This run uses the IHP SG13G2 PDK with a modified .lib file. The gates' delay, capacitance and power values were changed, so the results differ from those of the original IHP SG13G2. The other PDK files (.lef, .gds, wire RC) are unchanged.

File: config.mk
export PLATFORM = ihp-sg13g2
export DESIGN_NAME = guitar_effect_avl_driver
export DESIGN_NICKNAME = d
export VERILOG_FILES = /design/src/rtl/guitar_effect_pkg.sv /design/src/rtl/guitar_effect_avl_driver.sv
export SDC_FILE = /design/constraint.sdc
export NUM_CORES = 1
export LEC_CHECK = 0
export BUFFER_PORTS_ARGS = -buffer_cell sg13g2_buf_4
export CAP_MARGIN = 20
export CELL_PAD_IN_SITES_DETAIL_PLACEMENT = 0
export CELL_PAD_IN_SITES_GLOBAL_PLACEMENT = 2
export CORE_UTILIZATION = 31
export CTS_CLUSTER_DIAMETER = 80
export CTS_CLUSTER_SIZE = 7
export DETAILED_ROUTE_END_ITERATION = 8
export LIB_FILES = /design/modified/sg13g2_stdcell_typ_1p20V_25C.lib
export PLACE_DENSITY = 0.76
export RECOVER_POWER = 50
export SYNTH_ARGS = -nofsm -noshare
export SYNTH_HDL_FRONTEND = slang
export SYNTH_SLANG_ARGS = --single-unit
File: constraint.sdc
create_clock -name clk_i -period 2.1 [get_ports clk_i]
set_input_delay 0.315 -clock clk_i [delete_from_list [all_inputs] [get_ports clk_i]]
set_output_delay 0.315 -clock clk_i [all_outputs]
set_load 0.02 [all_outputs]
File: src/rtl/guitar_effect_pkg.sv
// guitar_effect register map, status bit positions and host-driver state encoding.
// Latency: n/a (constants and types only).
// Backpressure: n/a. Shared by the host-side Avalon driver and the effect slave.
package guitar_effect_pkg;

  // Register addresses on the effect's Avalon-MM slave port
  localparam logic [4:0] ADDR_BYPASS = 5'd0;
  localparam logic [4:0] ADDR_GAIN   = 5'd1;
  localparam logic [4:0] ADDR_BOOST  = 5'd2;
  localparam logic [4:0] ADDR_STATUS = 5'd3;
  localparam logic [4:0] ADDR_OUTPUT = 5'd5;
  localparam logic [4:0] ADDR_INPUT  = 5'd6;
  localparam logic [4:0] ADDR_RESET  = 5'd7;

  // STATUS register bits
  localparam int STAT_IN_ACK  = 4;  // last INPUT write was accepted
  localparam int STAT_OUT_VLD = 3;  // last OUTPUT read returned a valid sample

  typedef enum logic [3:0] {
    S_IDLE,
    S_RST,
    S_CFG0,
    S_CFG1,
    S_CFG2,
    S_WR_IN,
    S_ST_IN,
    S_RD_OUT,
    S_ST_OUT,
    S_PUSH
  } state_e;

endpackage

File: src/rtl/guitar_effect_avl_driver.sv
// Avalon-MM master feeding samples into guitar_effect and collecting results; also programs
// bypass/gain/boost and issues soft resets. Latency: per sample >= 2 writes/reads, each read
// waits READ_LATENCY cycles. Backpressure: in_ready_o only when idle; out_valid_o holds until out_ready_i.
//
// Ports:
//   clk_i, reset_i                       clock, synchronous active-high reset
//   in_valid_i/in_ready_o/in_data_i      upstream sample stream
//   out_valid_o/out_ready_i/out_data_o   processed sample stream
//   cfg_bypass_i/cfg_gain_i/cfg_boost_i  configuration values, latched on cfg_update_i
//   soft_reset_req_i                     request a write to the RESET register
//   busy_o, drop_count_o                 status: FSM not idle, saturating drop counter
//   avm_*                                Avalon-MM master (no waitrequest, fixed read latency)
module guitar_effect_avl_driver
  import guitar_effect_pkg::*;
#(
  parameter int READ_LATENCY = 1,
  parameter int RETRY_MAX    = 4,
  parameter int POLL_MAX     = 8,
  parameter int CNT_W        = 16
) (
  input  logic             clk_i,
  input  logic             reset_i,
  input  logic             in_valid_i,
  output logic             in_ready_o,
  input  logic [31:0]      in_data_i,
  output logic             out_valid_o,
  input  logic             out_ready_i,
  output logic [31:0]      out_data_o,
  input  logic             cfg_bypass_i,
  input  logic [31:0]      cfg_gain_i,
  input  logic [31:0]      cfg_boost_i,
  input  logic             cfg_update_i,
  input  logic             soft_reset_req_i,
  output logic             busy_o,
  output logic [CNT_W-1:0] drop_count_o,
  output logic [4:0]       avm_address_o,
  output logic             avm_write_o,
  output logic [31:0]      avm_writedata_o,
  output logic             avm_read_o,
  input  logic [31:0]      avm_readdata_i
);

  localparam int RW = $clog2(RETRY_MAX + 1);
  localparam int PW = $clog2(POLL_MAX + 1);
  localparam int LW = (READ_LATENCY > 1) ? $clog2(READ_LATENCY) : 1;
  localparam logic [RW-1:0] RETRY_LIM = RW'(RETRY_MAX);
  localparam logic [PW-1:0] POLL_LIM  = PW'(POLL_MAX);
  localparam logic [LW-1:0] LAT_INIT  = LW'(READ_LATENCY - 1);

  state_e           state_q, state_d;
  logic             rst_pend_q, rst_pend_d;
  logic             cfg_pend_q, cfg_pend_d;
  logic             byp_q;
  logic [31:0]      gain_q, boost_q;
  logic [31:0]      sample_q, sample_d;
  logic [31:0]      out_q, out_d;
  logic [RW-1:0]    retry_q, retry_d;
  logic [PW-1:0]    poll_q, poll_d;
  logic             rd_pend_q, rd_pend_d;
  logic [LW-1:0]    lat_q, lat_d;
  logic [CNT_W-1:0] drop_q, drop_d;
  logic             drop_inc;
  logic             rd_state;
  logic             rd_done;

  assign rd_state = (state_q == S_ST_IN) || (state_q == S_RD_OUT) || (state_q == S_ST_OUT);
  // Read issued and its data lands on avm_readdata_i this cycle
  assign rd_done  = rd_pend_q && (lat_q == '0);

  always_comb begin
    state_d         = state_q;
    rst_pend_d      = rst_pend_q;
    cfg_pend_d      = cfg_pend_q;
    sample_d        = sample_q;
    out_d           = out_q;
    retry_d         = retry_q;
    poll_d          = poll_q;
    rd_pend_d       = rd_pend_q;
    lat_d           = lat_q;
    drop_inc        = 1'b0;
    in_ready_o      = 1'b0;
    out_valid_o     = 1'b0;
    avm_address_o   = '0;
    avm_write_o     = 1'b0;
    avm_writedata_o = '0;
    avm_read_o      = 1'b0;

    // All read states share one strobe + countdown phase; the case below acts on rd_done only.
    if (rd_state) begin
      if (!rd_pend_q) begin
        avm_read_o    = 1'b1;
        avm_address_o = (state_q == S_RD_OUT) ? ADDR_OUTPUT : ADDR_STATUS;
        rd_pend_d     = 1'b1;
        lat_d         = LAT_INIT;
      end else if (!rd_done) begin
        lat_d = lat_q - LW'(1);
      end else begin
        rd_pend_d = 1'b0;
      end
    end

    case (state_q)
      S_IDLE: begin
        in_ready_o = !rst_pend_q && !cfg_pend_q && !reset_i;
        if (rst_pend_q) begin
          rst_pend_d = 1'b0;
          state_d    = S_RST;
        end else if (cfg_pend_q) begin
          cfg_pend_d = 1'b0;
          state_d    = S_CFG0;
        end else if (in_valid_i) begin
          sample_d = in_data_i;
          retry_d  = '0;
          poll_d   = '0;
          state_d  = S_WR_IN;
        end
      end
      S_RST: begin
        avm_write_o     = 1'b1;
        avm_address_o   = ADDR_RESET;
        avm_writedata_o = 32'd1;
        state_d         = S_IDLE;
      end
      S_CFG0: begin
        avm_write_o     = 1'b1;
        avm_address_o   = ADDR_BYPASS;
        avm_writedata_o = {31'd0, byp_q};
        state_d         = S_CFG1;
      end
      S_CFG1: begin
        avm_write_o     = 1'b1;
        avm_address_o   = ADDR_GAIN;
        avm_writedata_o = gain_q;
        state_d         = S_CFG2;
      end
      S_CFG2: begin
        avm_write_o     = 1'b1;
        avm_address_o   = ADDR_BOOST;
        avm_writedata_o = boost_q;
        state_d         = S_IDLE;
      end
      S_WR_IN: begin
        avm_write_o     = 1'b1;
        avm_address_o   = ADDR_INPUT;
        avm_writedata_o = sample_q;
        retry_d         = retry_q + RW'(1);
        state_d         = S_ST_IN;
      end
      S_ST_IN: begin
        if (rd_done) begin
          if (avm_readdata_i[STAT_IN_ACK]) begin
            state_d = S_RD_OUT;
          end else if (retry_q < RETRY_LIM) begin
            state_d = S_WR_IN;
          end else begin
            drop_inc = 1'b1;
            state_d  = S_IDLE;
          end
        end
      end
      S_RD_OUT: begin
        if (rd_done) begin
          out_d   = avm_readdata_i;
          poll_d  = poll_q + PW'(1);
          state_d = S_ST_OUT;
        end
      end
      S_ST_OUT: begin
        if (rd_done) begin
          if (avm_readdata_i[STAT_OUT_VLD]) begin
            state_d = S_PUSH;
          end else if (poll_q < POLL_LIM) begin
            state_d = S_RD_OUT;
          end else begin
            drop_inc = 1'b1;
            state_d  = S_IDLE;
          end
        end
      end
      S_PUSH: begin
        out_valid_o = 1'b1;
        if (out_ready_i) state_d = S_IDLE;
      end
      default: state_d = S_IDLE;
    endcase

    // A new request in the same cycle its flag is consumed must not be lost
    if (soft_reset_req_i) rst_pend_d = 1'b1;
    if (cfg_update_i)     cfg_pend_d = 1'b1;
  end

  always_comb begin
    drop_d = drop_q;
    if (drop_inc && (drop_q != '1)) drop_d = drop_q + CNT_W'(1);
  end

  always_ff @(posedge clk_i) begin
    if (reset_i) begin
      state_q    <= S_IDLE;
      rst_pend_q <= 1'b0;
      cfg_pend_q <= 1'b0;
      byp_q      <= 1'b0;
      gain_q     <= '0;
      boost_q    <= '0;
      sample_q   <= '0;
      out_q      <= '0;
      retry_q    <= '0;
      poll_q     <= '0;
      rd_pend_q  <= 1'b0;
      lat_q      <= '0;
      drop_q     <= '0;
    end else begin
      state_q    <= state_d;
      rst_pend_q <= rst_pend_d;
      cfg_pend_q <= cfg_pend_d;
      sample_q   <= sample_d;
      out_q      <= out_d;
      retry_q    <= retry_d;
      poll_q     <= poll_d;
      rd_pend_q  <= rd_pend_d;
      lat_q      <= lat_d;
      drop_q     <= drop_d;
      // Shadow the config so the three writes see one coherent snapshot
      if (cfg_update_i) begin
        byp_q   <= cfg_bypass_i;
        gain_q  <= cfg_gain_i;
        boost_q <= cfg_boost_i;
      end
    end
  end

  assign out_data_o   = out_q;
  assign busy_o       = (state_q != S_IDLE);
  assign drop_count_o = drop_q;

endmodule

File: ihp-sg13g2_excerpts/config.mk
# Excerpt of ihp-sg13g2/config.mk
# A value set with ?= is a default, which the design's own settings replace.
export DONT_USE_CELLS += \
sg13g2_lgcp_1 \
sg13g2_sighold \
sg13g2_slgcp_1 \
sg13g2_dfrbp_2
export IO_PLACER_V ?= Metal2
export IO_PLACER_H ?= Metal3
export MIN_ROUTING_LAYER    ?= Metal2
export MAX_ROUTING_LAYER    ?= Metal5
File: ihp-sg13g2_excerpts/tech.lef
# Excerpt of ihp-sg13g2/lef/sg13g2_tech.lef
LAYER Metal2
  TYPE ROUTING ;
  DIRECTION VERTICAL ;
  PITCH 0.48 ;
  WIDTH 0.20 ;
END Metal2
LAYER Metal3
  TYPE ROUTING ;
  DIRECTION HORIZONTAL ;
  PITCH 0.42 ;
  WIDTH 0.20 ;
END Metal3
LAYER Metal4
  TYPE ROUTING ;
  DIRECTION VERTICAL ;
  PITCH 0.48 ;
  WIDTH 0.20 ;
END Metal4
LAYER Metal5
  TYPE ROUTING ;
  DIRECTION HORIZONTAL ;
  PITCH 0.42 ;
  WIDTH 0.20 ;
END Metal5
# Excerpt of ihp-sg13g2/lef/sg13g2_stdcell.lef
SITE CoreSite
  CLASS CORE ;
  SIZE 0.48 BY 3.78 ;
END CoreSite
File: ihp-sg13g2_excerpts/setRC.tcl
# Excerpt of ihp-sg13g2/setRC.tcl
# kohm/um and pF/um, for estimates until the routed wires are extracted.
set_layer_rc -layer Metal2 -resistance 2.53519E-03 -capacitance 1.69121E-04
set_layer_rc -layer Metal3 -resistance 1.54329E-03 -capacitance 1.82832E-04
set_layer_rc -layer Metal4 -resistance 6.31424E-04 -capacitance 1.66454E-04
set_layer_rc -layer Metal5 -resistance 6.84051E-04 -capacitance 8.57431E-05
set_wire_rc -signal -resistance 2.07259E-03 -capacitance 1.73072E-04
set_wire_rc -clock -resistance 2.48603E-03 -capacitance 1.44812E-04
File: ihp-sg13g2_excerpts/modified/cells.lib
/* modified .lib: these are not the original PDK's values */
/* An excerpt, not the whole library; the values are the modified ones that the flow read. It holds,
   for a selection of cell families, the type with the most total area after synthesis (run 1). It
   also covers part of the worst setup path after layout (run 1). Delay tables are given for some
   arcs of that path, cut to the rows and columns near its slews and loads. Where several tables fit
   an arc's edges, the slowest sets its delay; tables that set no delay on this path are left out.
   The other tables are samples, cut to their first index points. Everything else is left out. */
/* /design/modified/sg13g2_stdcell_typ_1p20V_25C.lib (modified) */
library (sg13g2_stdcell_typ_1p20V_25C) {
  delay_model : table_lookup;
  capacitive_load_unit (1,pf);
  leakage_power_unit : "1pW";
  time_unit : "1ns";
  voltage_unit : "1V";
  nom_voltage : 1.2;
  power_lut_template (POWER_7x7ds1) {
    variable_1 : input_transition_time;
    variable_2 : total_output_net_capacitance;
  }
  lu_table_template (TIMING_DELAY_7x7ds1) {
    variable_1 : input_net_transition;
    variable_2 : total_output_net_capacitance;
  }
  power_lut_template (passive_POWER_7x1ds1) {
    variable_1 : input_transition_time;
  }
  cell (sg13g2_a21oi_1) {
    area : 9.072;
    cell_leakage_power : 191.177;
    pin (Y) {
      direction : "output";
      function : "!((A1*A2)+B1)";
      internal_power () {
        related_pin : "B1";
        rise_power (POWER_7x7ds1) {
          index_1 ("0.0186, 0.0966, 0.174");
          index_2 ("0.001, 0.0234");
          values ( \
            "0.00222683, 0.00267113", \
            "0.0021678, 0.00242401", \
            "0.00232072, 0.002348" \
          );
        }
      }
    }
    pin (A1) {
      direction : "input";
      capacitance : 0.00226044;
      rise_capacitance : 0.00223944;
      fall_capacitance : 0.00228144;
    }
    pin (A2) {
      direction : "input";
      capacitance : 0.00228712;
      rise_capacitance : 0.00232187;
      fall_capacitance : 0.00225237;
    }
    pin (B1) {
      direction : "input";
      capacitance : 0.00215872;
      rise_capacitance : 0.0022116;
      fall_capacitance : 0.00210584;
    }
  }
  cell (sg13g2_a22oi_1) {
    area : 10.8486;
    pin (Y) {
      direction : "output";
      function : "!((A1*A2)+(B1*B2))";
      timing () {
        related_pin : "B1";
        timing_sense : negative_unate;
        timing_type : combinational;
        when : "(A1 * !A2)";
        cell_rise (TIMING_DELAY_7x7ds1) {
          index_1 ("0.0186, 0.0966");
          index_2 ("0.001, 0.0234");
          values ( \
            "0.0610031, 0.202535", \
            "0.0937252, 0.240993" \
          );
        }
      }
    }
    pin (A1) {
      direction : "input";
      capacitance : 0.00232771;
      rise_capacitance : 0.00231043;
      fall_capacitance : 0.00234499;
    }
    pin (A2) {
      direction : "input";
      capacitance : 0.00232177;
      rise_capacitance : 0.0023603;
      fall_capacitance : 0.00228325;
    }
    pin (B1) {
      direction : "input";
      capacitance : 0.0022784;
      rise_capacitance : 0.00238129;
      fall_capacitance : 0.00217553;
    }
    pin (B2) {
      direction : "input";
      capacitance : 0.00226154;
      rise_capacitance : 0.00230909;
      fall_capacitance : 0.002214;
    }
  }
  cell (sg13g2_and3_1) {
    area : 12.7008;
    cell_leakage_power : 126.129;
    pin (X) {
      direction : "output";
      function : "(A*B*C)";
      timing () {
        related_pin : "A";
        timing_sense : positive_unate;
        timing_type : combinational;
        cell_rise (TIMING_DELAY_7x7ds1) {
          index_1 ("0.0186, 0.0966");
          index_2 ("0.001, 0.0234, 0.039");
          values ( \
            "0.184296, 0.339291, 0.429416", \
            "0.249485, 0.405527, 0.496241" \
          );
        }
      }
    }
    pin (A) {
      direction : "input";
      capacitance : 0.00182572;
      rise_capacitance : 0.00182059;
      fall_capacitance : 0.00183084;
    }
    pin (B) {
      direction : "input";
      capacitance : 0.00181038;
      rise_capacitance : 0.0018407;
      fall_capacitance : 0.00178005;
    }
    pin (C) {
      direction : "input";
      capacitance : 0.00181619;
      rise_capacitance : 0.00185516;
      fall_capacitance : 0.00177721;
    }
  }
  cell (sg13g2_buf_1) {
    area : 7.2576;
    cell_leakage_power : 97.079;
    pin (X) {
      direction : "output";
      function : "A";
    }
    pin (A) {
      direction : "input";
      capacitance : 0.00226339;
      rise_capacitance : 0.00229273;
      fall_capacitance : 0.00223405;
    }
  }
  cell (sg13g2_buf_8) {
    area : 23.5872;
    pin (X) {
      direction : "output";
      function : "A";
      timing () {
        related_pin : "A";
        timing_sense : positive_unate;
        timing_type : combinational;
        cell_fall (TIMING_DELAY_7x7ds1) {
          index_1 ("0.0186, 0.0966, 0.174");
          index_2 ("0.001, 0.1872");
          values ( \
            "0.104017, 0.212164", \
            "0.165327, 0.275469", \
            "0.206146, 0.319859" \
          );
        }
      }
    }
    pin (A) {
      direction : "input";
      capacitance : 0.00856578;
      rise_capacitance : 0.00870885;
      fall_capacitance : 0.00842272;
    }
  }
  cell (sg13g2_dfrbpq_1) {
    area : 48.9888;
    cell_leakage_power : 740.248;
    pin (Q) {
      direction : "output";
      function : "IQ";
    }
    pin (CLK) {
      direction : "input";
      capacitance : 0.00229883;
      rise_capacitance : 0.00246456;
      fall_capacitance : 0.00210549;
      internal_power () {
        rise_power (passive_POWER_7x1ds1) {
          index_1 ("0.0186, 0.0966");
          values ( \
            "0.0114887, 0.0110869" \
          );
        }
      }
    }
    pin (D) {
      direction : "input";
      capacitance : 0.00117828;
      rise_capacitance : 0.00116991;
      fall_capacitance : 0.00118667;
    }
    pin (RESET_B) {
      direction : "input";
      capacitance : 0.00422193;
      rise_capacitance : 0.00423017;
      fall_capacitance : 0.00421506;
    }
    ff (IQ,IQN) {
      clear : "RESET_B'";
      clocked_on : "CLK";
      next_state : "D";
    }
  }
  cell (sg13g2_dfrbpq_2) {
    area : 50.8032;
    pin (Q) {
      direction : "output";
      function : "IQ";
      timing () {
        related_pin : "CLK";
        timing_sense : non_unate;
        timing_type : rising_edge;
        cell_rise (TIMING_DELAY_7x7ds1) {
          index_1 ("0.0186, 0.0966");
          index_2 ("0.001, 0.0468");
          values ( \
            "0.296438, 0.423464", \
            "0.3629, 0.489909" \
          );
        }
      }
    }
    pin (CLK) {
      direction : "input";
      capacitance : 0.00230662;
      rise_capacitance : 0.00247263;
      fall_capacitance : 0.00211294;
    }
    pin (D) {
      direction : "input";
      capacitance : 0.00118132;
      rise_capacitance : 0.00117306;
      fall_capacitance : 0.00118959;
    }
    pin (RESET_B) {
      direction : "input";
      capacitance : 0.0042585;
      rise_capacitance : 0.0042671;
      fall_capacitance : 0.00425133;
    }
    ff (IQ,IQN) {
      clear : "RESET_B'";
      clocked_on : "CLK";
      next_state : "D";
    }
  }
  cell (sg13g2_inv_1) {
    area : 5.4432;
    cell_leakage_power : 59.853;
    pin (Y) {
      direction : "output";
      function : "!(A)";
      timing () {
        related_pin : "A";
        timing_sense : negative_unate;
        timing_type : combinational;
        cell_rise (TIMING_DELAY_7x7ds1) {
          index_1 ("0.0186, 0.0966");
          index_2 ("0.001, 0.0234, 0.039");
          values ( \
            "0.0222099, 0.0916887, 0.138388", \
            "0.0430201, 0.137569, 0.186129" \
          );
        }
      }
    }
    pin (A) {
      direction : "input";
      capacitance : 0.00289612;
      rise_capacitance : 0.00294839;
      fall_capacitance : 0.00284387;
    }
  }
  cell (sg13g2_mux2_1) {
    area : 18.144;
    cell_leakage_power : 307.924;
    pin (X) {
      direction : "output";
      function : "(!S*A0)+(S*A1)";
      timing () {
        related_pin : "A0";
        timing_sense : positive_unate;
        timing_type : combinational;
        cell_rise (TIMING_DELAY_7x7ds1) {
          index_1 ("0.0186, 0.0966");
          index_2 ("0.001, 0.0234, 0.039");
          values ( \
            "0.125198, 0.23711, 0.307454", \
            "0.181476, 0.293915, 0.364412" \
          );
        }
      }
    }
    pin (A0) {
      direction : "input";
      capacitance : 0.00275274;
      rise_capacitance : 0.00279478;
      fall_capacitance : 0.0027107;
    }
    pin (A1) {
      direction : "input";
      capacitance : 0.00285576;
      rise_capacitance : 0.00289763;
      fall_capacitance : 0.0028139;
    }
    pin (S) {
      direction : "input";
      capacitance : 0.00499981;
      rise_capacitance : 0.00504562;
      fall_capacitance : 0.00495399;
    }
  }
  cell (sg13g2_nand2_1) {
    area : 7.2576;
    cell_leakage_power : 69.8712;
    pin (Y) {
      direction : "output";
      function : "!(A*B)";
      internal_power () {
        related_pin : "B";
        rise_power (POWER_7x7ds1) {
          index_1 ("0.0186, 0.0966, 0.174");
          index_2 ("0.001, 0.0234");
          values ( \
            "0.00243605, 0.0026203", \
            "0.00224554, 0.0024503", \
            "0.00239083, 0.00237329" \
          );
        }
      }
    }
    pin (A) {
      direction : "input";
      capacitance : 0.00279935;
      rise_capacitance : 0.00283981;
      fall_capacitance : 0.00275889;
    }
    pin (B) {
      direction : "input";
      capacitance : 0.00288878;
      rise_capacitance : 0.00300315;
      fall_capacitance : 0.00277439;
    }
  }
  cell (sg13g2_nand2_2) {
    area : 10.8864;
    pin (Y) {
      direction : "output";
      function : "!(A*B)";
      timing () {
        related_pin : "B";
        timing_sense : negative_unate;
        timing_type : combinational;
        cell_fall (TIMING_DELAY_7x7ds1) {
          index_1 ("0.0186, 0.0966, 0.174");
          index_2 ("0.001, 0.0468");
          values ( \
            "0.067415, 0.267702", \
            "0.115285, 0.342008", \
            "0.14216, 0.405423" \
          );
        }
      }
    }
    pin (A) {
      direction : "input";
      capacitance : 0.00542387;
      rise_capacitance : 0.00551369;
      fall_capacitance : 0.00533406;
    }
    pin (B) {
      direction : "input";
      capacitance : 0.00554174;
      rise_capacitance : 0.00577374;
      fall_capacitance : 0.00530973;
    }
  }
  cell (sg13g2_nand2b_1) {
    area : 9.072;
    pin (Y) {
      direction : "output";
      function : "!(!A_N*B)";
      timing () {
        related_pin : "A_N";
        timing_sense : positive_unate;
        timing_type : combinational;
        cell_rise (TIMING_DELAY_7x7ds1) {
          index_1 ("0.0966, 0.174");
          index_2 ("0.001, 0.0234");
          values ( \
            "0.171737, 0.304485", \
            "0.214015, 0.347977" \
          );
        }
      }
    }
    pin (A_N) {
      direction : "input";
      capacitance : 0.00217491;
      rise_capacitance : 0.00220394;
      fall_capacitance : 0.00214589;
    }
    pin (B) {
      direction : "input";
      capacitance : 0.00293461;
      rise_capacitance : 0.0030494;
      fall_capacitance : 0.00281983;
    }
  }
  cell (sg13g2_nor2_1) {
    area : 7.2576;
    cell_leakage_power : 148.433;
    pin (Y) {
      direction : "output";
      function : "!(A+B)";
    }
    pin (A) {
      direction : "input";
      capacitance : 0.00258458;
      rise_capacitance : 0.00256035;
      fall_capacitance : 0.0026088;
    }
    pin (B) {
      direction : "input";
      capacitance : 0.0024812;
      rise_capacitance : 0.00254385;
      fall_capacitance : 0.00241854;
    }
  }
  cell (sg13g2_nor2_2) {
    area : 10.8864;
    pin (Y) {
      direction : "output";
      function : "!(A+B)";
      timing () {
        related_pin : "B";
        timing_sense : negative_unate;
        timing_type : combinational;
        cell_fall (TIMING_DELAY_7x7ds1) {
          index_1 ("0.0966, 0.174");
          index_2 ("0.001, 0.0234, 0.039");
          values ( \
            "0.0432693, 0.0974958, 0.122573", \
            "0.0544116, 0.126408, 0.158484" \
          );
        }
      }
    }
    pin (A) {
      direction : "input";
      capacitance : 0.00493282;
      rise_capacitance : 0.00489396;
      fall_capacitance : 0.00497168;
    }
    pin (B) {
      direction : "input";
      capacitance : 0.00476367;
      rise_capacitance : 0.00488845;
      fall_capacitance : 0.00463888;
    }
  }
  cell (sg13g2_o21ai_1) {
    area : 9.072;
    cell_leakage_power : 181.095;
    pin (Y) {
      direction : "output";
      function : "!((A1+A2)*B1)";
      timing () {
        related_pin : "A1";
        timing_sense : negative_unate;
        timing_type : combinational;
        cell_rise (TIMING_DELAY_7x7ds1) {
          index_1 ("0.0186, 0.0966, 0.174");
          index_2 ("0.001, 0.0234, 0.039");
          values ( \
            "0.100262, 0.33544, 0.496476", \
            "0.143022, 0.384048, 0.545508", \
            "0.170826, 0.425647, 0.587699" \
          );
        }
      }
    }
    pin (A1) {
      direction : "input";
      capacitance : 0.00333783;
      rise_capacitance : 0.00342954;
      fall_capacitance : 0.00324613;
    }
    pin (A2) {
      direction : "input";
      capacitance : 0.00330719;
      rise_capacitance : 0.00349226;
      fall_capacitance : 0.00312212;
    }
    pin (B1) {
      direction : "input";
      capacitance : 0.00317753;
      rise_capacitance : 0.00326662;
      fall_capacitance : 0.00308844;
    }
  }
  cell (sg13g2_or3_1) {
    area : 12.7008;
    cell_leakage_power : 206.05;
    pin (X) {
      direction : "output";
      function : "(A+B+C)";
      timing () {
        related_pin : "A";
        timing_sense : positive_unate;
        timing_type : combinational;
        cell_rise (TIMING_DELAY_7x7ds1) {
          index_1 ("0.0186, 0.0966, 0.174");
          index_2 ("0.001, 0.0234, 0.039");
          values ( \
            "0.0768221, 0.157314, 0.209329", \
            "0.125476, 0.206438, 0.258405", \
            "0.158554, 0.240816, 0.292738" \
          );
        }
      }
    }
    pin (A) {
      direction : "input";
      capacitance : 0.00274988;
      rise_capacitance : 0.0027611;
      fall_capacitance : 0.00273868;
    }
    pin (B) {
      direction : "input";
      capacitance : 0.00267929;
      rise_capacitance : 0.00271824;
      fall_capacitance : 0.00264033;
    }
    pin (C) {
      direction : "input";
      capacitance : 0.00254726;
      rise_capacitance : 0.00264935;
      fall_capacitance : 0.00244519;
    }
  }
  cell (sg13g2_tiehi) {
    area : 7.2576;
    cell_leakage_power : 62.7114;
    pin (L_HI) {
      direction : "output";
      function : "1";
    }
  }
  cell (sg13g2_xor2_1) {
    area : 14.5152;
    cell_leakage_power : 175.576;
    pin (X) {
      direction : "output";
      function : "(A^B)";
      timing () {
        related_pin : "A";
        timing_sense : non_unate;
        timing_type : combinational;
        cell_rise (TIMING_DELAY_7x7ds1) {
          index_1 ("0.0186, 0.0966, 0.174");
          index_2 ("0.001, 0.0234");
          values ( \
            "0.0910256, 0.295534", \
            "0.135376, 0.346839", \
            "0.162518, 0.390027" \
          );
        }
      }
    }
    pin (A) {
      direction : "input";
      capacitance : 0.00442386;
      rise_capacitance : 0.00447651;
      fall_capacitance : 0.0043712;
    }
    pin (B) {
      direction : "input";
      capacitance : 0.00395442;
      rise_capacitance : 0.00401691;
      fall_capacitance : 0.00389193;
    }
  }
}
Results with the modified .lib:
# Word level (Yosys, flattened, before mapping)
# Cells that the tools add are included.
[op_classes] magnitude_cmp=2 bitwise_logic=3 n_mux=47 n_reduce_logical=23 n_addsub=4 n_eq_ne=20
[op_table] operator="one-hot mux 32 bit (5 select lines)" count=1
[op_table] operator="two-way mux 4 bit" count=12
[op_table] operator="one-hot mux 4 bit (8 select lines)" count=1
[op_table] operator="two-way mux 3 bit" count=9
[op_table] operator="one-hot mux 5 bit (5 select lines)" count=1
[op_table] operator="two-way mux 1 bit" count=20
[op_table] operator="!= test 2 bit, second input constant" count=9
[op_table] operator="adder 16 x 1 -> 16 bit, second input constant" count=1
[op_table] operator="equality test 4 x 3 -> 1 bit, second input constant" count=4
[op_table] operator="!= test 16 bit, second input constant" count=1
[op_table] operator="AND reduction 5 bit" count=2
[op_table] operator="equality test 4 x 2 -> 1 bit, second input constant" count=2
[op_table] operator="equality test 4 bit, second input constant" count=2
[op_table] operator="one-hot mux 4 bit (2 select lines)" count=1
[op_table] operator="AND reduction 4 bit" count=2
[op_table] operator="nonzero test 2 bit" count=4
[op_table] operator="one-hot mux 3 bit (2 select lines)" count=1
[op_table] operator="AND reduction 2 bit" count=3
[op_table] operator="OR reduction 5 bit" count=1
[op_table] operator="adder 4 x 1 -> 4 bit, second input constant" count=1
[op_table] operator="equality test 4 x 1 -> 1 bit, second input constant" count=1
[op_table] operator="logical AND 1 bit" count=4
[op_table] operator="zero test 4 bit" count=1
[op_table] operator="< comparator 4 bit, second input constant" count=1
[op_table] operator="other kinds (9)" count=14
[totals] word_cells=112 register_bits=160 input_bits=135 out_inout_bits=90

# Logic depth before layout (Yosys ltp)
# Gate-level depths: netlist (run 1).
[depth] word_depth=6 mapped_depth=9

# Worst setup path before layout (run 1)
# No wires, ideal clock.
[synth_path] kind="reg2reg" from="reg drop_q[1], in the netlist drop_count_o[1]" to="reg drop_q[10], in the netlist drop_count_o[10]" arrival_time_ns=2.059 setup_time_ns=0.228 stages_incl_launch_ff=8 period_less_slack_ns=2.287 setup_slack_ns=-0.187 required_ns=1.872 path_cell_list="dfrbpq_1 > and4_1 > and2_1 > buf_1 > nand4_1 > buf_4 > nor2_2 > mux2_1"
[synth_between] elab_chain_len=2 elab_cells_between_ends=3
[synth_rtl] element="start, declared" line_no="guitar_effect_avl_driver.sv:61" text="logic [CNT_W-1:0] drop_q, drop_d;"
[synth_rtl] element="start signal, assigned" line_no="guitar_effect_avl_driver.sv:222" text="drop_q <= drop_d;"
[synth_rtl] element="branches (longest 2 deep; another with adder 16 x 1 -> 16 bit)"
# Several ways; the timed one is not identified.
# A chain may end at the register's enable or synchronous reset.

# Worst setup path in the final report (run 1)
[layout_path] from="reg state_q[2]" to="out avm_writedata_o[22]"
[layout_between] elab_chain_len=2 elab_cells_between_ends=6
[layout_rtl] element="start, declared" line_no="guitar_effect_avl_driver.sv:50" text="state_e state_q, state_d;"
[layout_rtl] element="start signal, assigned" line_no="guitar_effect_avl_driver.sv:213" text="state_q <= state_d;"
[layout_rtl] element="equality test 4 x 3 -> 1 bit (tied with other cells)" line_no="guitar_effect_avl_driver.sv:102" text="case (state_q)"
[layout_rtl] element="one-hot mux 32 bit (5 select lines) (*)" line_no="guitar_effect_avl_driver.sv:102"
[layout_rtl] element="end, declared" line_no="guitar_effect_avl_driver.sv:38" text="output logic [31:0] avm_writedata_o,"
# Every way passes the cells marked *; elsewhere a longest branch is shown, timed or not.

# The excerpt's cells in the synthesized netlist (run 1)
[synth_cell_usage] cell="dfrbpq_1" count=160 total_area_um2=7838.2
[synth_cell_usage] cell="nand2_1" count=333 total_area_um2=2416.8
[synth_cell_usage] cell="a21oi_1" count=151 total_area_um2=1369.9
[synth_cell_usage] cell="a22oi_1" count=37 total_area_um2=401.4
[synth_cell_usage] cell="buf_1" count=48 total_area_um2=348.4
[synth_cell_usage] cell="nor2_1" count=29 total_area_um2=210.5
[synth_cell_usage] cell="xor2_1" count=8 total_area_um2=116.1
[synth_cell_usage] cell="o21ai_1" count=12 total_area_um2=108.9
[synth_cell_usage] cell="nand2b_1" count=8 total_area_um2=72.6
[synth_cell_usage] cell="inv_1" count=12 total_area_um2=65.3
[synth_cell_usage] cell="and3_1" count=5 total_area_um2=63.5
[synth_cell_usage] cell="or3_1" count=5 total_area_um2=63.5
[synth_cell_usage] cell="mux2_1" count=3 total_area_um2=54.4
[synth_cell_usage] cell="buf_8" count=2 total_area_um2=47.2
[synth_cell_usage] cell="nor2_2" count=2 total_area_um2=21.8
[synth_cell_usage] cell="tiehi" count=1 total_area_um2=7.3
[synth_cell_usage] cell="other types (17)" count=83 total_area_um2=872.7
[synth_cell_usage] cell="total" count=899 total_area_um2=14078.3

# Worst setup path after layout (run 1), arc by arc
# With extracted wires. A load is pins plus wire; the timer also models wire resistance, so a delay can differ from the table's value at that load.
[layout_path_start] kind="reg2out" launch_clock_arrival_ns=0.6685
[layout_path_arcs] cell="dfrbpq_2" pins="CLK to Q" edges="rise to rise" input_wire_delay_ns=0.0000 input_transition_ns=0.0466 fanout=6 load_cap_pF=0.0340 cell_delay_ns=0.4116
[layout_path_arcs] cell="nand2b_1" pins="A_N to Y" edges="rise to rise" input_wire_delay_ns=0.0004 input_transition_ns=0.1407 fanout=2 load_cap_pF=0.0142 cell_delay_ns=0.2741
[layout_path_arcs] cell="nor2_2" pins="B to Y" edges="rise to fall" input_wire_delay_ns=0.0002 input_transition_ns=0.1640 fanout=1 load_cap_pF=0.0111 cell_delay_ns=0.0844
[layout_path_arcs] cell="buf_8" pins="A to X" edges="fall to fall" input_wire_delay_ns=0.0002 input_transition_ns=0.0566 fanout=7 load_cap_pF=0.0745 cell_delay_ns=0.1756
[layout_path_arcs] cell="buf_8" pins="A to X" edges="fall to fall" input_wire_delay_ns=0.0028 input_transition_ns=0.0712 fanout=8 load_cap_pF=0.0435 cell_delay_ns=0.1702
[layout_path_arcs] cell="a22oi_1" pins="B1 to Y" edges="fall to rise" input_wire_delay_ns=0.0006 input_transition_ns=0.0531 fanout=1 load_cap_pF=0.0094 cell_delay_ns=0.1292
[layout_path_arcs] cell="nand2_2" pins="B to Y" edges="rise to fall" input_wire_delay_ns=0.0001 input_transition_ns=0.1247 fanout=1 load_cap_pF=0.0148 cell_delay_ns=0.1970
[layout_path_arcs] cell="buf_8" pins="A to X" edges="fall to fall" input_wire_delay_ns=0.0003 input_transition_ns=0.1283 fanout=1 load_cap_pF=0.0250 cell_delay_ns=0.1964
[layout_path_end] arrival_time_ns=2.3121 required_ns=1.7850 setup_slack_ns=-0.5271

Results with the modified .lib:
==> flow_summary_export.csv, run 1 <==
group,metric,value,unit
sta,grt_setup_unrepaired,"yes",
yosys,yosysUniqueCellTypes,33,
yosys,muxShareOfSynthArea,0.3866,%
placed_design,portBuffers,222,
setup_path,critical_path_peak_fanout,8,
cts,numCtsBuffers,49,
power,power.combinational.fraction,22.6,%
yosys,synth_cells,899,
yosys,synth-compound-area-share,13.95,%
grt,grt_util_metal3,13.00,%
grt,grt_use_metal2,20.01,%
die,core,45010,um^2
sta,slew_violations,0,
grt,grt_antenna_before_repair,0,
detailed_routing,drt.antenna.violating_nets,0,
yosys,portion_of_synthesized_cell_area_occupied_by_the_leading_cell_type,55.68,%
grt,first_global_vias,8503,
detailed_routing,detail_route.wirelength.metal2,20940,um
cts,cts.path.max_buffers,3,
outcome,status,"finished, violations left",
detailed_routing,drt_wl_total,38240,um
sta,fmax,0.3807,GHz
grt,grt_pass1_wl,57660,um
power,power.density_cell_area,447.2,nW/um^2
die,fp.dieW,248.1,um
sta,post-route-worst-setup-slack,-527.1,ps
power,share_clk_of_total_power,36.4,%
setup_path,timing.critical_path.required,1780,ps
layout,postLayoutCoreUtil,55.80,%
detailed_routing,detail_route.wl_per_cell,24.29,um
sta,hold_violations,0,
die,die-height,248.1,um
setup_path,worst_setup_path_end_kind,"primary output",
yosys,yosys_warnings,1,
layout,post_route_cells_drive_above_1_share,34.05,%
placed_design,detailedPlacementHpwl,28380,um
detailed_routing,first_iter_violations,277,
setup_path,worstSetupPathType,"reg2out",
layout,area_delta_synth_final,78.38,%
cts,insertion_delay,670,ps
yosys,synth_xor_area_share,1.031,%
yosys,synth_area,14080,um^2
yosys,avgSynthCellArea,15.66,um^2
layout,layout_common_cells,"sg13g2_nand2_1, sg13g2_buf_4, sg13g2_tiehi, sg13g2_dfrbpq_1, sg13g2_dlygate4sd3_1",
sta,pins_over_their_fanout_limit,1,
yosys,yosys-top-cells-area,"sg13g2_dfrbpq_1, sg13g2_nand2_1, sg13g2_a21oi_1",
cts,numClockSinks,160,
yosys,synth_comb_area_leader,"simple AND/OR/NAND/NOR gates",
setup_path,timing.critical_path.cells,"nand2b_1 > nor2_2 > buf_8 > buf_8 > a22oi_1 > nand2_2 > buf_8",
setup_path,slowest_delay,410,ps
layout,fillCellCount,2464,
detailed_routing,drcViolationCount,0,
die,io_pins,225,
grt,largest_net_degree_at_the_start_of_global_routing,17,
die,design.die.area,61560,um^2
power,internal-power,0.009273,W
detailed_routing,metal4_wirelength,567,um
cts,tritoncts,"done",
setup_path,crit_buf_inv,3,
grt,gr-max-usage-layer,"Metal2",
cts,cts.clk_slew.worst_paths,50,ps
sta,timing_worst_slew_pin_value,375.2,ps
sta,timing.slew.headroom,85.04,%
die,initial_utilization,31.28,%
flow_run,maxCapViolCount,0,
yosys,fraction_of_the_yosys_area_taken_by_sequential_cells,55.68,%
detailed_routing,routed-via-count,7789,
grt,grt.total_usage,8.080,%
die,rows,56,
setup_path,critPathMostFrequentCell,"sg13g2_buf_8",
setup_path,setup.worst_path.start_class,"register",
detailed_routing,wl_metal3,16730,um
yosys,yosys.area.top_type,"sg13g2_dfrbpq_1",
power,netSwitchingPower,0.001957,W
cts,htreeDepth,5,
cts,clk_root_buffer_cell,"sg13g2_buf_8",
sta,hold_ws,137.7,ps
power,ir_worst_vdd,7.503,mV
grt,groute.layer.metal4.usage,0,%
detailed_routing,drt-pass1-iter-count,4,
power,power.share.sequential,40.9,%
power,p_leak,1594,nW
hold_path,worst_hold_path_type,"in2reg",
layout,diodes,0,
layout,finalNetCount,1709,
power,switch_share,17.43,%
sta,final.setup_skew,5.699,ps
sta,finalSetupViolations,91,
grt,grt_remaining_overflow,0,
setup_path,slowest_stage,"sg13g2_dfrbpq_2",
die,tap-cell-count,0,
setup_path,worst-endpoint-arrival,2310,ps
detailed_routing,avgViaCountPerCell,4.949,
yosys,yosys_register_bits,160,
yosys,post_synth_and_or_nand_nor_area_fraction,23.80,%
placed_design,finalWeightedCongestion,0.5454,
sta,fin_crit,2627,ps
sta,fin_crit_sh,125.1,%
layout,mostFrequentLayoutCell,"sg13g2_nand2_1",
outcome,violations_in_the_final_reports,"fanout limit, setup timing",
setup_path,critical_path.top_delay_family,"simple AND/OR/NAND/NOR gates",
cell usage after synthesis (all sizes together):
master	count
nand4	6
and3	5
nand2b	8
a221oi	4
tielo	1
buf	74
or2	4
a21o	2
a22oi	37
nor4	1
nand3	9
nor2	31
dfrbpq	160
xnor2	2
or4	1
nand2	333
and4	3
tiehi	1
nor3	7
mux2	3
xor2	8
or3	5
nor2b	11
nand3b	2
a21oi	151
inv	12
and2	6
o21ai	12
power by group through the flow:
| stage | logic [W] | clock network [W] | registers [W] |
|---|---|---|---|
| 2_1_floorplan | 0.000694 | 0 | 0.00461 |
| 3_3_place_gp | 0.00150 | 0 | 0.00464 |
| 3_5_place_dp | 0.00150 | 0 | 0.00464 |
| 4_1_cts | 0.00221 | 0.00415 | 0.00459 |
| 5_1_grt | 0.00270 | 0.00431 | 0.00461 |
| 6_report | 0.00254 | 0.00409 | 0.00460 |
flip-flops by register name (all words and copies together) (netlist names):
name          flops
drop_count_o     16
rd_pend_q         1
out_data_o       32
retry_q           3
poll_q            4
byp_q             1
state_q           4
gain_q           32
boost_q          32
rst_pend_q        1
lat_q             1
sample_q         32
cfg_pend_q        1
layer usage:
| layer | vias up | share of wire (%) |
|---|---|---|
| Metal5 | - | 0 |
| Metal4 | 0 | 1.5 |
| Metal3 | 78 | 44 |
| Metal2 | 3408 | 55 |
| Metal1 | 4303 | - |
what timing repair did:
item / CTS / global route
endpoints found under the setup margin: 105 / 123
pin swaps: 21 / 50
endpoints found under the hold margin: 129 / 0
hold buffers: 131 / 0
resized for setup: 177 / 132
setup buffers: 14 / 22
worst register-to-register path, stage by stage (launching register included):
cell	delay [ps]
sg13g2_dfrbpq_2	410
sg13g2_buf_1	200
sg13g2_buf_8	150
sg13g2_nor2b_1	160
sg13g2_nand3_1	310
sg13g2_a21oi_2	150
sg13g2_nand4_1	250
sg13g2_buf_2	290
sg13g2_nor2_2	100
sg13g2_mux2_1	270
cells by family (layout without fill, tap and decap cells):
kind of cell / count (synthesis) / count (layout)
other cells: 2 / 162
buf+inv: 86 / 601
xor+xnor: 10 / 10
compound gates: 206 / 206
flops: 160 / 160
simple gates: 432 / 432
mux: 3 / 3
metrics by stage:
step	setup TNS, ps	setup slack, ps	power, W	instances	instance area, um^2
floorplan	-71.25	-66.22	0.005307	1059	15260
global placement	-1538	-92.30	0.006139	1360	19370
detailed placement	-5399	-145.3	0.006141	1360	19370
CTS	-22320	-558.9	0.01095	1555	24200
global route	-42580	-695.5	0.01162	1574	25110
finish	-27290	-527.1	0.01123	1574	25110
path summary, 6_finish.rpt:
| kind | startpoint | end | slack [ps] | cells past startpoint |
|---|---|---|---|---|
| worst max-delay path | state_q[2] | avm_writedata_o[22] | -530 | 7 |
| worst min-delay path | avm_readdata_i[3] | out_data_o[3] | 140 | 4 |
| worst max register to register | state_q[2] | drop_count_o[10] | -390 | 9 |
| worst min register to register | byp_q | byp_q | 520 | 2 |
cell type report:
type,count,area [um^2],area share (%)
clock buffers,51,1519,6.047
tie cells,162,1176,4.681
multi-input cells,651,6258,24.92
repair buffers,538,8230,32.77
inverters,12,67.13,0.2673
flip-flops and latches,160,7865,31.32
(Power assumes the default switching activity.)
==> run 2, diff against run 1 <==
--- a/config.mk
+++ b/config.mk
@@ -16,6 +16,7 @@
 export LIB_FILES = /design/modified/sg13g2_stdcell_typ_1p20V_25C.lib
 export PLACE_DENSITY = 0.76
 export RECOVER_POWER = 50
+export REMOVE_ABC_BUFFERS = 1
 export SYNTH_ARGS = -nofsm -noshare
 export SYNTH_HDL_FRONTEND = slang
 export SYNTH_SLANG_ARGS = --single-unit
Results with the modified .lib:
==> flow_summary_export.csv, run 2 (synthesis results as in run 1) <==
group,metric,value,unit
detailed_routing,wl_metal3,15440,um
layout,post_route_cells_drive_above_1_share,28.90,%
grt,largest_net_degree_at_the_start_of_global_routing,17,
layout,diodes,0,
detailed_routing,drt_wl_total,38540,um
sta,grt_setup_unrepaired,"yes",
die,core,45010,um^2
hold_path,whs_path_depth,4,
detailed_routing,first_iter_violations,307,
detailed_routing,avgViaCountPerCell,4.948,
setup_path,slowest_stage,"sg13g2_dfrbpq_2",
sta,timing.slew.headroom,85.64,%
die,initial_utilization,31.28,%
sta,slew_violations,0,
sta,pins_over_their_fanout_limit,1,
setup_path,slowest_delay,360,ps
hold_path,hold_end,"out_data_o[4]",
grt,first_global_vias,8516,
detailed_routing,drt-pass1-iter-count,4,
sta,fin_crit,2700,ps
placed_design,portBuffers,222,
die,fp.dieW,248.1,um
sta,hold_violations,0,
sta,hold_ws,90.15,ps
sta,post-route-worst-setup-slack,-599.6,ps
cts,clk_root_buffer_cell,"sg13g2_buf_8",
die,die-height,248.1,um
cts,numClockSinks,160,
setup_path,worst_r2r_startpoint,"state_q[3]",
grt,grt_remaining_overflow,0,
placed_design,finalWeightedCongestion,0.5038,
grt,grt_antenna_before_repair,0,
flow_run,maxCapViolCount,0,
cts,cts.clk_slew.worst_paths,40,ps
sta,fin_crit_sh,128.6,%
hold_path,holdCritStartpoint,"avm_readdata_i[4]",
placed_design,detailedPlacementHpwl,28710,um
detailed_routing,drcViolationCount,0,
layout,postLayoutCoreUtil,55.14,%
detailed_routing,detail_route.wl_per_cell,24.27,um
detailed_routing,drt.antenna.violating_nets,0,
layout,mostFrequentLayoutCell,"sg13g2_nand2_1",
die,io_pins,225,
grt,grt.total_usage,8.255,%
power,power.density_cell_area,445.9,nW/um^2
cts,tritoncts,"done",
layout,postLayoutCellArea,24820,um^2
setup_path,timing.critical_path.required,1780,ps
outcome,violations_in_the_final_reports,"fanout limit, setup timing",
placed_design,dp_slack,-211.2,ps
die,tap-cell-count,0,
setup_path,worst_setup_path_end_kind,"primary output",
power,totalPowerFinal,0.01107,W
die,design.die.area,61560,um^2
setup_path,worstRegToRegCells,10,
sta,fmax,0.3704,GHz
power,p_leak,1593,nW
hold_path,worst_hold_path_type,"in2reg",
cts,numCtsBuffers,49,
setup_path,worstSetupPathType,"reg2out",
placed_design,post_dp_cell_area,19420,um^2
power,ir_worst_vdd,13.38,mV
sta,finalSetupViolations,99,
outcome,status,"finished, violations left",
detailed_routing,routed-via-count,7858,
detailed_routing,metal4_wirelength,530,um
die,rows,56,
setup_path,r2r_slack,-330,ps
sta,final.setup_skew,7.322,ps
cts,cts.path.max_buffers,3,
cts,htreeDepth,5,
setup_path,critical_path_peak_fanout,7,
sta,timing_worst_slew_pin_value,360.2,ps
layout,finalNetCount,1725,
layout,layout_common_cells,"sg13g2_nand2_1, sg13g2_buf_4, sg13g2_tiehi, sg13g2_dfrbpq_1, sg13g2_a21oi_1",
setup_path,setup.worst_path.start_class,"register",
setup_path,critical_path.reg2reg.endpoint,"drop_count_o[10]",
detailed_routing,detail_route.wirelength.metal2,22570,um
layout,area_delta_synth_final,76.28,%
setup_path,worst-endpoint-arrival,2380,ps
grt,grt_pass1_wl,58670,um
cts,insertion_delay,670,ps
setup_path,timing.critical_path.cells,"inv_1 > nand2_2 > nor3_2 > buf_8 > buf_16 > nand2_1 > nand2_2 > buf_8",
==> run 2: cell types whose count changed in the layout (fill, tap and decap cells not counted), moves of 11 or more <==
cell             before  now
sg13g2_a21oi_1      111  135
sg13g2_buf_2         17   28
sg13g2_nand2_2      123   65
sg13g2_dfrbpq_1     145  156
sg13g2_nand2_1      210  268
sg13g2_dfrbpq_2      15    4
sg13g2_a21oi_2       40   16
==> run 2: area by class of cell <==
| cell class | count | area, um^2 |
|---|---|---|
| Fill cell | 2526 | 20190 |
| Timing Repair Buffer | 554 | 8305 |
| Sequential cell | 160 | 7845 |
| Multi-Input combinational cell | 651 | 5924 |
| Clock buffer | 49 | 1504 |
| Tie cell | 162 | 1176 |
| Inverter | 12 | 65.32 |
==> run 2: worst max path at each step <==
stage / from / endpoint / slack (ps) / cells past startpoint
floorplan: state_q[2] / sample_q[0] / -990 / 4
global placement: state_q[1] / poll_q[0] / -200 / 8
detailed placement: state_q[2] / avm_writedata_o[17] / -210 / 7
CTS: state_q[0] / avm_writedata_o[5] / -550 / 8
global route: state_q[0] / avm_writedata_o[17] / -750 / 8
finish: state_q[0] / avm_writedata_o[17] / -600 / 8
==> run 2: what timing repair did <==
action                                  in CTS  in global routing
gates resized for setup                    122                101
hold buffers                               130                  1
endpoints found under the hold margin      128                  1
endpoints found under the setup margin     115                130
pin swaps                                   44                 62
setup buffers                               36                 26
==> run 2: per-stage QoR <==
step           cells  TNS, ps
2_1_floorplan    985   -73940
3_3_place_gp    1361    -6303
3_5_place_dp    1361    -9715
4_1_cts         1568   -23900
5_1_grt         1588   -45570
6_report        1588   -27020
==> run 2: where the power goes <==
group          switching [W]  internal (W)  total (W)
clock               0.000991       0.00308    0.00407
combinational       0.000831       0.00158    0.00241
sequential         0.0000712       0.00452    0.00459
total                0.00189       0.00917     0.0111
==> run 2: worst max-delay path: cells and delay by family, from the launching register on <==
family	cells	cell delay (ps)
simple gates	4	670
flops	1	360
buf+inv	4	690
==> run 2: metal layers <==
layer	vias up	share of wire, %	track usage (%)
Metal5	-	0	0
Metal4	0	1.4	0.06367
Metal3	68	40	12.02
Metal2	3460	59	22.00
Metal1	4330	-	-
==> run 3, diff against run 2 <==
--- a/config.mk
+++ b/config.mk
@@ -17,6 +17,8 @@
 export PLACE_DENSITY = 0.76
 export RECOVER_POWER = 50
 export REMOVE_ABC_BUFFERS = 1
+export SETUP_SLACK_MARGIN = 0.15
+export SKIP_CTS_REPAIR_TIMING = 1
 export SYNTH_ARGS = -nofsm -noshare
 export SYNTH_HDL_FRONTEND = slang
 export SYNTH_SLANG_ARGS = --single-unit
Results with the modified .lib:
==> flow_summary_export.csv, run 3 (synthesis results as in run 1) <==
group,metric,value,unit
setup_path,worst_setup_path_end_kind,"primary output",
die,fp.dieW,248.1,um
layout,post_route_cells_drive_above_1_share,34.24,%
placed_design,dp_slack,-211.2,ps
setup_path,timing.critical_path.required,1780,ps
layout,fillCellCount,2486,
sta,final.setup_skew,7.627,ps
layout,finalNetCount,1714,
placed_design,finalWeightedCongestion,0.5038,
detailed_routing,drcViolationCount,0,
die,io_pins,225,
outcome,status,"finished, violations left",
detailed_routing,wl_metal3,15380,um
detailed_routing,avgViaCountPerCell,4.953,
setup_path,critical_path.reg2reg.endpoint,"drop_count_o[3]",
sta,post-route-worst-setup-slack,-579.7,ps
sta,pins_over_their_fanout_limit,1,
setup_path,worstSetupPathType,"reg2out",
die,core,45010,um^2
sta,fin_crit_sh,127.6,%
sta,fin_crit,2680,ps
setup_path,worst-endpoint-arrival,2360,ps
power,p_leak,1575,nW
grt,grt_antenna_before_repair,0,
power,switch_share,17.12,%
cts,cts.clk_slew.worst_paths,40,ps
die,tap-cell-count,0,
setup_path,worst_r2r_startpoint,"state_q[1]",
layout,mostFrequentLayoutCell,"sg13g2_nand2_1",
hold_path,worst_hold_path_type,"in2reg",
grt,grt_remaining_overflow,0,
sta,slew_violations,0,
placed_design,portBuffers,222,
power,netSwitchingPower,0.001897,W
power,power.share.sequential,41.4,%
sta,hold_violations,0,
layout,area_delta_synth_final,79.88,%
detailed_routing,drt-pass1-iter-count,4,
outcome,violations_in_the_final_reports,"fanout limit, setup timing",
setup_path,worstRegToRegCells,8,
die,initial_utilization,31.28,%
power,power.density_cell_area,437.5,nW/um^2
setup_path,critPathCapture,"avm_writedata_o[13]",
cts,numClockSinks,160,
grt,largest_net_degree_at_the_start_of_global_routing,17,
placed_design,post_dp_cell_area,19420,um^2
sta,timing.slew.headroom,84.41,%
setup_path,r2r_slack,-130,ps
setup_path,critical_path_peak_fanout,7,
die,design.die.area,61560,um^2
setup_path,timing.critical_path.cells,"inv_1 > nand2_2 > nor3_2 > buf_8 > buf_8 > nand2_1 > nand2_1 > buf_4",
detailed_routing,metal4_wirelength,371,um
die,rows,56,
detailed_routing,drt.antenna.violating_nets,0,
detailed_routing,drt_wl_total,38670,um
power,share_clk_of_total_power,36.8,%
power,internal-power,0.009183,W
cts,cts.path.max_buffers,3,
grt,first_global_vias,7910,
die,die-height,248.1,um
detailed_routing,detail_route.wirelength.metal2,22920,um
layout,diodes,0,
placed_design,detailedPlacementHpwl,28710,um
detailed_routing,routed-via-count,7811,
flow_run,maxCapViolCount,0,
detailed_routing,detail_route.wl_per_cell,24.52,um
sta,grt_setup_unrepaired,"yes",
setup_path,setup.worst_path.start_class,"register",
grt,grt_pass1_wl,54700,um
cts,insertion_delay,670,ps
sta,timing_worst_slew_pin_value,390.9,ps
sta,fmax,0.3732,GHz
setup_path,critical_path.startpoint,"state_q[0]",
setup_path,slowest_delay,360,ps
cts,clk_root_buffer_cell,"sg13g2_buf_8",
layout,layout_common_cells,"sg13g2_nand2_1, sg13g2_buf_4, sg13g2_tiehi, sg13g2_dfrbpq_1, sg13g2_dlygate4sd3_1",
sta,finalSetupViolations,98,
cts,numCtsBuffers,49,
cts,htreeDepth,5,
setup_path,slowest_stage,"sg13g2_dfrbpq_2",
layout,postLayoutCellArea,25330,um^2
cts,tritoncts,"done",
power,ir_worst_vdd,10.35,mV
grt,grt.total_usage,7.760,%
power,power.combinational.fraction,21.8,%
detailed_routing,first_iter_violations,325,
run 3: through the flow:
step,utilization [%],TNS (ps),instances,power [W],hold WS [ps]
after global placement,43.14,-6303,1361,0.006118,498.8
after global routing,56.27,-38930,1577,0.01148,62.41
after CTS,46.48,-38090,1410,0.01021,-138.4
final,56.27,-20080,1577,0.01108,89.95
after detailed placement,43.14,-9715,1361,0.006122,507.0
after floorplan,-,-73940,985,0.005149,395.4
run 3: worst max-delay path, delay by kind of cell (launching register included):
family	cells	cell delay (ps)
buffers and inverters	4	710
AND/OR/NAND/NOR	4	620
flip-flops	1	360
run 3: power by group through the flow:
stage / Sequential, W / Clock [W] / Combinational [W]
2_1_floorplan: 0.00463 / 0 / 0.000516
3_3_place_gp: 0.00463 / 0 / 0.00148
3_5_place_dp: 0.00464 / 0 / 0.00148
4_1_cts: 0.00458 / 0.00414 / 0.00149
5_1_grt: 0.00460 / 0.00429 / 0.00259
6_report: 0.00459 / 0.00407 / 0.00242
run 3: final cells by class:
| class | count | area (um^2) | area share, % |
|---|---|---|---|
| clock buffer | 49 | 1504 | 5.939 |
| sequential | 160 | 7847 | 30.98 |
| tie | 162 | 1176 | 4.642 |
| inverter | 12 | 65.32 | 0.2579 |
| multi-input combinational | 651 | 6247 | 24.67 |
| timing repair buffer | 543 | 8488 | 33.51 |
run 3: how the worst min path moves through the flow:
| stage | startpoint | to | slack [ps] | cells past startpoint |
|---|---|---|---|---|
| 2_1_floorplan | reset_i | boost_q[0] | 400 | 1 |
| 6_report | avm_readdata_i[4] | out_data_o[4] | 90 | 4 |
| 3_5_place_dp | sample_q[6] | sample_q[6] | 510 | 2 |
| 4_1_cts | soft_reset_req_i | rst_pend_q | -140 | 3 |
| 3_3_place_gp | sample_q[20] | sample_q[20] | 500 | 2 |
| 5_1_grt | avm_readdata_i[4] | out_data_o[4] | 60 | 4 |
run 3: metal layers:
| metal | part of all wire, % | track usage, % |
|---|---|---|
| Metal5 | 0 | 0 |
| Metal4 | 0.96 | 0 |
| Metal3 | 40 | 11.86 |
| Metal2 | 59 | 20.01 |
